<file path="src/rtl/serial_bit_comparator.sv">
// Bit-serial unsigned magnitude comparator. It walks the operands MSB first
// through a one-bit equal/greater cascade, with a start/busy/done handshake.
//
// Ports:
//   clk    rising-edge system clock
//   reset  asynchronous active-high reset
//   start  compare request, only sampled in IDLE
//   a, b   operands, captured at the accepting edge
//   busy   high while bits are being processed
//   done   one-cycle pulse when eq/gt/lt are updated
//   eq/gt/lt  last result (A==B, A>B, A<B), held between done pulses
module serial_bit_comparator #(
    parameter int WIDTH      = 8,
    parameter int EARLY_EXIT = 0
) (
    input  logic             clk,
    input  logic             reset,
    input  logic             start,
    input  logic [WIDTH-1:0] a,
    input  logic [WIDTH-1:0] b,
    output logic             busy,
    output logic             done,
    output logic             eq,
    output logic             gt,
    output logic             lt
);

    localparam int CW = $clog2(WIDTH + 1);

    typedef enum logic [1:0] {
        IDLE,
        COMPARE,
        DONE
    } state_t;

    state_t         state;
    logic [WIDTH-1:0] sa;
    logic [WIDTH-1:0] sb;
    logic           e;
    logic           g;
    logic [CW-1:0]  cnt;

    logic ai;
    logic bi;
    logic g_next;
    logic e_next;
    logic last;
    logic stop;

    assign ai     = sa[WIDTH-1];
    assign bi     = sb[WIDTH-1];
    assign g_next = g | (e & ai & ~bi);
    assign e_next = e & ~(ai ^ bi);

    // This edge processes bit 0 once cnt has counted WIDTH-1 bits.
    assign last = (cnt == CW'(WIDTH - 1));
    // A cleared equal flag can never come back, so the outcome is fixed.
    assign stop = last || ((EARLY_EXIT != 0) && !e_next);

    always_ff @(posedge clk or posedge reset) begin
        if (reset) begin
            state <= IDLE;
            sa    <= '0;
            sb    <= '0;
            e     <= 1'b0;
            g     <= 1'b0;
            cnt   <= '0;
            busy  <= 1'b0;
            done  <= 1'b0;
            eq    <= 1'b0;
            gt    <= 1'b0;
            lt    <= 1'b0;
        end else begin
            done <= 1'b0;
            case (state)
                IDLE: begin
                    if (start) begin
                        sa    <= a;
                        sb    <= b;
                        e     <= 1'b1;
                        g     <= 1'b0;
                        cnt   <= '0;
                        busy  <= 1'b1;
                        state <= COMPARE;
                    end
                end
                COMPARE: begin
                    sa  <= {sa[WIDTH-2:0], 1'b0};
                    sb  <= {sb[WIDTH-2:0], 1'b0};
                    e   <= e_next;
                    g   <= g_next;
                    cnt <= cnt + CW'(1);
                    if (stop) begin
                        busy  <= 1'b0;
                        done  <= 1'b1;
                        eq    <= e_next;
                        gt    <= g_next;
                        lt    <= ~e_next & ~g_next;
                        state <= DONE;
                    end
                end
                DONE: begin
                    state <= IDLE;
                end
                default: begin
                    state <= IDLE;
                end
            endcase
        end
    end

endmodule

</file>
<file path="config.mk">
export PLATFORM = ihp-sg13g2
export DESIGN_NAME = serial_bit_comparator
export DESIGN_NICKNAME = d
export VERILOG_FILES = /design/src/rtl/serial_bit_comparator.sv
export SDC_FILE = /design/constraint.sdc
export NUM_CORES = 1
export LEC_CHECK = 0
export ABC_AREA = 1
export BUFFER_PORTS_ARGS = -buffer_cell sg13g2_buf_2
export CAP_MARGIN = 20
export CORE_AREA = 18 18 88 91
export CTS_CLUSTER_SIZE = 4
export DETAILED_ROUTE_END_ITERATION = 6
export DIE_AREA = 0 0 106 109
export PLACE_DENSITY = 0.78
export SLEW_MARGIN = 0
export SYNTH_ARGS = -nofsm -noshare
export SYNTH_HDL_FRONTEND = slang
export SYNTH_SLANG_ARGS = --single-unit
</file>
<file path="constraint.sdc">
create_clock -name clk -period 0.8 [get_ports clk]
set_input_delay 0.04 -clock clk [delete_from_list [all_inputs] [get_ports clk]]
set_output_delay 0.04 -clock clk [all_outputs]
set_load 0.01 [all_outputs]
</file>
==> metrics, run 1 <==
outcome finished, violations left; failing checks setup timing; CP startpoint state[1]; H-tree levels 3; Slew headroom 0.908; Row Count 19; fin crit period 0.856 ns; Worst Hold Class in2reg; most common cell after layout, fill and taps aside nand2_1; # DRC 0; vias in the first global route 1235; synth top area cells dfrbpq_1 (55%), nand2_1 (14%), nand3b_1 (5.8%), nand2b_1 (4.9%), nor2_1 (4.5%); Die ar. 11600 µm²; later-pin clock latency in the skew report 0.21 ns; post-synthesis cell area 2610 µm²; Ports 24; DRT Pass-1 Iters 4; Syn Area/Cell 15.5 µm²; sequential cell area fraction in the yosys report 0.545; total core area 5000 µm²; Layout Skew 0.00503 ns; post-layout instance area 3360 µm²; Crit path required time 0.90 ns; post-synth top area cell dfrbpq_1; Placed Cells 205; Initial Util 0.521; DP Area 2960 µm²; initial antenna violation count 0; Die H 109 µm; Fmax achieved 1170 MHz; startpoint class of the critical path register; Critical Path End Type register; commonest non-fill, non-tap cells in the layout nand2_1 (47), buf_2 (30), dfrbpq_1 (24); Port Buffer Count 23; Total Routing Usage GR 0.0607; WL Metal3 1880 µm; Metal4 WL 244 µm; hold depth 5; final worst path period share 1.07; top routing layer in use Metal4; Final Hold Fails 0; GP Congestion 0.507; Max IR drop VDD 0.0161 V; Metal2 WL 2630 µm; Tapcell Cnt 0; Power Dens Cells 1850 nW/µm²; share of the synthesized area in the top cell type 0.545; Hold EP sb[1]; Via density 5.59; R2R cell count 8; final cell count without fillers 227; Reg-to-Reg Start state[1]; share of layout cells above drive strength 1 0.322; worst-path maximum fanout 4; yosys warns 1; pins over their fanout limit 0; Die Wd 106 µm; Core Util, Final 0.673; Setup WS post-layout -0.0556 ns; Routed Antenna Nets 0; synth unique cells 17; max_cap viols 0; min-delay src b[1]; area grow syn2layout 29.1%; Arr. time, crit path 0.95 ns; critical path class reg2reg; synthesis-stage register bit count 29; WL final 4760 µm; Net Count, Synth 187; Least-Margin Pin Slew 0.231 ns; Leak 126 nW; hpwl dp 3320 µm; clk sinks 29; global route overflow 0; routed len/inst 21.0 µm; Final #Nets 245; total CTS buffers 9; clk slew on worst S/H paths 0.04 ns; Slew Viols, Final 0; first-pass GRT wire length 7510 µm; cells after synthesis 168; Ant. Diodes 0; RSZ-0062 raised after global routing yes; Root Driver buf_4; reg-to-reg endpoint eq; r2r setup slk -0.06 ns; 1st-iter DRT viols 114; largest net degree at the start of global routing 9; CTS tree built; CTS max path bufs 2; via count 1270; final setup fails 8
## logic make-up (layout without fill, tap and decap cells)
logic type,count (synthesis),after routing,share of synthesized area
DFF,29,29,0.545
and+or+nand+nor,106,106,0.342
AOI/OAI and AO/OA,14,14,0.0508
buffers and inverters,19,78,0.0620
## routing by layer
layer,global-route usage,up-vias
Metal3,0.0858,36
Metal1,-,672
Metal4,0.00122,0
Metal2,0.164,562
Metal5,0,-
## state kept, by name (all words and copies together), names as in the netlist
signal and cells:
e 1, sb 8, lt 1, busy 1, state 2, g 1, cnt 4, gt 1
sa 8, done 1, eq 1
## cells in the mapped netlist
library cell and instances:
nor2_1 16, nor3_2 1, inv_1 10, nand2_1 52, nand3_1 6, inv_2 2
a21oi_1 4, buf_8 2, dfrbpq_1 29, buf_2 5, nor2b_1 3, nand2_2 1
nor3_1 1, o21ai_1 9, nand2b_1 14, nand3b_1 12, a21oi_2 1
## worst max-delay path by stage
stage | to | slack [ns] | depth (start not counted)
floorplan | busy | 0.05 | 1
global placement | sa[1] | -0.01 | 7
detailed placement | sa[2] | -0.08 | 6
CTS | eq | -0.06 | 7
global route | eq | -0.12 | 8
finish | eq | -0.06 | 8
## critical path, stage by stage, from the launching register on
cell and delay, ns:
dfrbpq_2 0.20, inv_4 0.03, nand2_2 0.09, buf_2 0.11, inv_4 0.03, nand3_1 0.10, buf_4 0.12, nand2_2 0.04
nand2_1 0.04
## metrics by stage
stage / power (mW) / setup TNS (ns) / worst slack (ns) / hold WS (ns)
final: 6.22 / -0.200 / -0.0556 / 0.0738
after global routing: 6.60 / -1.14 / -0.123 / 0.0593
after CTS: 6.04 / -0.315 / -0.0641 / 0.0569
after detailed placement: 4.99 / -0.541 / -0.0836 / 0.217
after global placement: 4.90 / -0.0122 / -0.0122 / 0.213
after floorplan: 4.37 / 0 / 0.0516 / 0.145
## power breakdown
part	total [mW]	switching, mW	internal, mW
Sequential	3.16	0.269	2.90
Clock	0.771	0.349	0.422
Combinational	2.29	1.08	1.21
## what timing repair did
action,in CTS,in global routing
pin swaps,7,6
resized for setup,12,18
setup buffers,4,4
hold buffers,2,0
endpoints found under the hold margin,2,0
endpoints found under the setup margin,20,26
## area by class of cell
class	instances	area, µm²
flip-flops and latches	29	1430
multi-input cells	120	1080
clock buffers	9	131
inverters	12	76.2
clock inverters	3	16.3
repair buffers	54	635
fillers	253	1630
(Power assumes the default switching activity.)
==> run 2: changes to the inputs <==
ABC_CLOCK_PERIOD_IN_PS = 1000   (was unset)
CORE_AREA = 18 18 85 88   (was 18 18 88 91)
DIE_AREA = 0 0 103 106   (was 0 0 106 109)
PLACE_DENSITY = 0.85   (was 0.78)
clock period = 1 ns   (was 0.8 ns; I/O delays follow)
==> metrics, run 2 (synthesis gave the netlist of run 1 again) <==
commonest non-fill, non-tap cells in the layout nand2_1 (52), buf_2 (40), dfrbpq_1 (29); CTS max path bufs 2 (unchanged); Total Routing Usage GR 0.0637 (+0.00302); routed len/inst 20.6 µm (-1.7%); biggest registers after layout sa x8, sb x8, cnt x4; Placed Cells 200 (-2.4%); Metal4 WL 148 µm (-39%); CTS tree built; Via density 5.60 (+0.13%); max_cap viols 0 (unchanged); Int Power 3.08 mW (-32%); total CTS buffers 9 (unchanged); global route overflow 0 (unchanged); largest net degree at the start of global routing 9 (unchanged); Metal2 WL 2480 µm (-5.8%); reg-to-reg endpoint sa[4]; later-pin clock latency in the skew report 0.24 ns (+0.03 ns); Ant. Diodes 0 (unchanged); Row Count 18 (-1); Max IR drop VDD 0.0140 V (-13%); Leak 109 nW (-14%); Critical Path End Type register; # DRC 0 (unchanged); WL final 4450 µm (-6.5%); Top delay family on crit path simple AND/OR/NAND/NOR gates; Least-Margin Pin Slew 0.164 ns (-0.0678 ns); H-tree levels 3 (unchanged); crit path cell chain nand2_2 > buf_2 > buf_2 > nor2_1 > nand3b_1 > nand2_1; Most common cell on crit path buf_2; share of layout cells above drive strength 1 0.213 (-0.109); most common cell after layout, fill and taps aside nand2_1; Die H 106 µm (-2.8%); sw frac 0.281 (+0.00877); NetSw 1.20 mW (-29%); RSZ-0062 raised after global routing no; share of power burned in combinational logic 0.310 (-0.058); WL Metal3 1820 µm (-3.1%); Reg-to-Reg Start state[0]; initial antenna violation count 0 (unchanged); slowest cell on the critical path dfrbpq_1; R2R cell count 6 (-2); WHS 0.0430 ns (-0.0307 ns); critical path class reg2reg; Initial Util 0.574 (+0.0527); Critical path buffers and inverters 2 (-2); Tapcell Cnt 0 (unchanged); fin crit period 0.912 ns (+0.0563 ns); Final Hold Fails 0 (unchanged); Layout Skew 0.00906 ns (+0.00403 ns); Routed Antenna Nets 0 (unchanged); Slew Viols, Final 0 (unchanged); 1st-iter DRT viols 52 (-54%); Final #Nets 234 (-4.5%); worst-path maximum fanout 7 (+3); CP peak stage delay 0.22 ns (+0.02 ns); Port Buffer Count 23 (unchanged); setup TNS 0 ns (+0.200 ns); Slew headroom 0.935 (+0.0270); Die ar. 10900 µm² (-5.5%); clk slew on worst S/H paths 0.06 ns (+0.02 ns); final cell count without fillers 216 (-4.8%); Clock Power Share 0.105 (-0.019); Crit path required time 1.13 ns (+0.23 ns); r2r setup slk 0.09 ns (+0.14 ns); via count 1210 (-4.7%); GP Congestion 0.475 (-6.4%); Arr. time, crit path 1.04 ns (+0.09 ns); final setup fails 0 (-8); Worst Hold Class in2async; hpwl dp 3370 µm (+1.4%); first-pass GRT wire length 7280 µm (-3.1%); Power Dens Cells 1420 nW/µm² (-23%); clk sinks 29 (unchanged); area grow syn2layout 15.3%; Fmax achieved 1100 MHz (-6.2%); startpoint class of the critical path register; Reg power frac 0.585 (+0.076); Die Wd 103 µm (-2.8%); outcome finished clean; Root Driver buf_2; DRT Pass-1 Iters 4 (unchanged); vias in the first global route 1205 (-2.4%); Ports 24 (unchanged); pins over their fanout limit 0 (unchanged); total core area 4540 µm² (-9.2%); final worst path period share 0.912 (-0.158)
-- run 2: changes by cell type in the layout (fill, tap and decap cells not counted), moves of 4 or more --
cell and change:
nor2_2 -8, nor2_1 +8, buf_2 +10, nand2_2 -5, dfrbpq_2 -5, buf_8 -4, nand2_1 +5, buf_4 -12
dfrbpq_1 +5
-- run 2: worst reg2reg max path, stage by stage, from the launching register on --
cell,delay (ns)
dfrbpq_1,0.22
nand2_2,0.13
buf_2,0.14
buf_2,0.12
nor2_1,0.07
nand3b_1,0.08
nand2_1,0.04
-- run 2: worst max path at each step --
stage	start	endpoint	slack [ns]	cells after the start
5_1_grt	state[0]	sb[6]	0.0006	6
2_1_floorplan	reset	busy	0.24	1
3_5_place_dp	state[0]	sa[4]	0.09	6
3_3_place_gp	state[0]	sa[0]	0.14	5
6_report	state[0]	sa[4]	0.09	6
4_1_cts	state[0]	sa[4]	0.07	6
-- run 2: what timing repair did --
| action | 4_1_cts | 5_1_grt |
|---|---|---|
| hold buffers | 2 | 0 |
| hold endpoints to repair | 2 | 0 |
| setup endpoints to repair | 0 | 12 |
| setup buffers | 0 | 2 |
| resized for setup | 0 | 2 |
-- run 2: power groups by stage --
| stage | combinational [mW] | sequential (mW) | clock (mW) |
|---|---|---|---|
| finish | 1.32 | 2.50 | 0.451 |
| detailed placement | 1.29 | 2.52 | 0 |
| CTS | 1.30 | 2.50 | 0.463 |
| global route | 1.52 | 2.54 | 0.506 |
| global placement | 1.22 | 2.49 | 0 |
| floorplan | 1.02 | 2.47 | 0 |
-- run 2: routing by layer --
layer,global-route usage,part of all wire
Metal4,0,0.033
Metal5,0,0
Metal3,0.0857,0.41
Metal2,0.185,0.56
-- run 2: metrics by stage --
stage               setup slack (ns)  cell area [µm²]  power, mW  utilization
finish                        0.0881             3000       4.28        0.662
global route                0.000568             3000       4.57        0.662
CTS                           0.0738             2980       4.26        0.656
floorplan                      0.242             2610       3.49            -
detailed placement            0.0919             2850       3.81        0.627
global placement               0.135             2850       3.72        0.627
-- run 2: layout make-up --
class / count / area, µm²
clock buffers: 9 / 81.6
clock inverters: 3 / 16.3
fillers: 245 / 1530
inverters: 12 / 68.9
multi-input cells: 120 / 1020
flip-flops and latches: 29 / 1420
repair buffers: 43 / 394
==> run 3: changes to the inputs <==
CTS_CLUSTER_DIAMETER = 30   (was unset)
RECOVER_POWER = 25   (was unset)
==> metrics, run 3 (synthesis gave the netlist of run 1 again) <==
Final #Nets 234 (unchanged); Critical Path End Type register; top routing layer in use Metal4; Root Driver buf_2; Metal4 WL 126 µm (-15%); share of layout cells above drive strength 1 0.204 (-0.00926); Ports 24 (unchanged); Crit path required time 1.13 ns (about the same); biggest registers after layout sa x8, sb x8, cnt x4; hpwl dp 3370 µm (unchanged); WL final 4430 µm (-0.43%); Ant. Diodes 0 (unchanged); total core area 4540 µm² (unchanged); Placed Cells 200 (unchanged); first-pass GRT wire length 7280 µm (unchanged); outcome finished clean; largest net degree at the start of global routing 9 (unchanged); global route overflow 0 (unchanged); Tapcell Cnt 0 (unchanged); later-pin clock latency in the skew report 0.24 ns (about the same); setup TNS 0 ns (unchanged); WL Metal3 1830 µm (+0.49%); final cell count without fillers 216 (unchanged); initial antenna violation count 0 (unchanged); final worst path period share 0.922 (+0.00995); via count 1200 (-0.83%); Leak 109 nW (-0.13%); fin crit period 0.922 ns (+0.00995 ns); Metal2 WL 2480 µm (-0.20%); total CTS buffers 9 (unchanged); r2r setup slk 0.08 ns (about the same); Die Wd 103 µm (unchanged); Arr. time, crit path 1.05 ns (about the same); vias in the first global route 1205 (unchanged); # DRC 0 (unchanged); CTS max path bufs 2 (unchanged); startpoint class of the critical path register; Port Buffer Count 23 (unchanged); most common cell after layout, fill and taps aside nand2_1; RSZ-0062 raised after global routing no; Die H 106 µm (unchanged); clk sinks 29 (unchanged); DRT Pass-1 Iters 4 (unchanged); Total Routing Usage GR 0.0637 (unchanged); 1st-iter DRT viols 55 (+5.8%); final setup fails 0 (unchanged); Layout Skew 0.00867 ns (-0.000388 ns); commonest non-fill, non-tap cells in the layout nand2_1 (52), buf_2 (38), dfrbpq_1 (29); Max IR drop VDD 0.0139 V (-0.56%); H-tree levels 3 (unchanged); Core Util, Final 0.661 (-0.000800); critical path class reg2reg; Routed Antenna Nets 0 (unchanged); GP Congestion 0.475 (unchanged); Power Dens Cells 1430 nW/µm² (+0.16%); Worst Hold Class in2async; CTS tree built; Least-Margin Pin Slew 0.231 ns (+0.0677 ns); Initial Util 0.574 (unchanged); Final Hold Fails 0 (unchanged); Slew Viols, Final 0 (unchanged); Fmax achieved 1080 MHz (-1.1%); Die ar. 10900 µm² (unchanged); clk slew on worst S/H paths 0.06 ns (about the same); area grow syn2layout 15.2%; worst-path maximum fanout 7 (unchanged); Slew headroom 0.908 (-0.0270); routed len/inst 20.5 µm (-0.43%); Row Count 18 (unchanged); Via density 5.56 (-0.83%); max_cap viols 0 (unchanged); pins over their fanout limit 0 (unchanged)
[run 3: cell count changes in the layout (fill, tap and decap cells not counted)]
cell | before | now
buf_1 | 9 | 11
buf_2 | 40 | 38
[run 3: power by group]
group / internal (mW) / switching [mW]
combinational: 0.596 / 0.729
sequential: 2.29 / 0.206
clock: 0.185 / 0.268
[run 3: timing repair]
item                       in CTS  in global routing
resized for setup               0                  2
setup buffers                   0                  2
hold buffers                    2                  0
setup endpoints to repair       0                 12
hold endpoints to repair        2                  0
[run 3: final cells by class]
type                    instances  area (µm²)
clock inverters                 3        16.3
clock buffers                   9        81.6
flip-flops and latches         29        1420
fillers                       247        1540
inverters                      12        68.9
multi-input cells             120        1020
repair buffers                 43         390
[run 3: per-layer routing]
layer,GRT usage,vias to the layer above
Metal1,-,644
Metal2,0.185,529
Metal3,0.0857,27
Metal4,0,0
Metal5,0,-
[run 3: worst max-delay path, stage by stage (launching register included)]
cell and delay (ns):
dfrbpq_1 0.22, nand2_2 0.14, buf_2 0.14, buf_2 0.11, nor2_1 0.07, nand3b_1 0.08
nand2_1 0.04
[run 3: through the flow]
step / setup slack [ns] / total power, mW / area, µm² / hold slack (ns)
after floorplan: 0.242 / 3.49 / 2610 / 0.155
after global placement: 0.135 / 3.72 / 2850 / 0.238
after detailed placement: 0.0919 / 3.81 / 2850 / 0.237
after CTS: 0.0738 / 4.26 / 2980 / 0.0409
after global routing: 0.000568 / 4.56 / 3000 / 0.0221
final: 0.0782 / 4.28 / 3000 / 0.0447
[run 3: final timing paths]
kind                                from    end  cells after the start
worst max-delay path            state[0]  sa[4]                      6
worst min-delay path               reset     eq                      2
worst max register to register  state[0]  sa[4]                      6
worst min register to register      busy   busy                      2
max in group asynchronous          reset  sb[2]                      4
min in group clk                    a[6]  sa[6]                      4
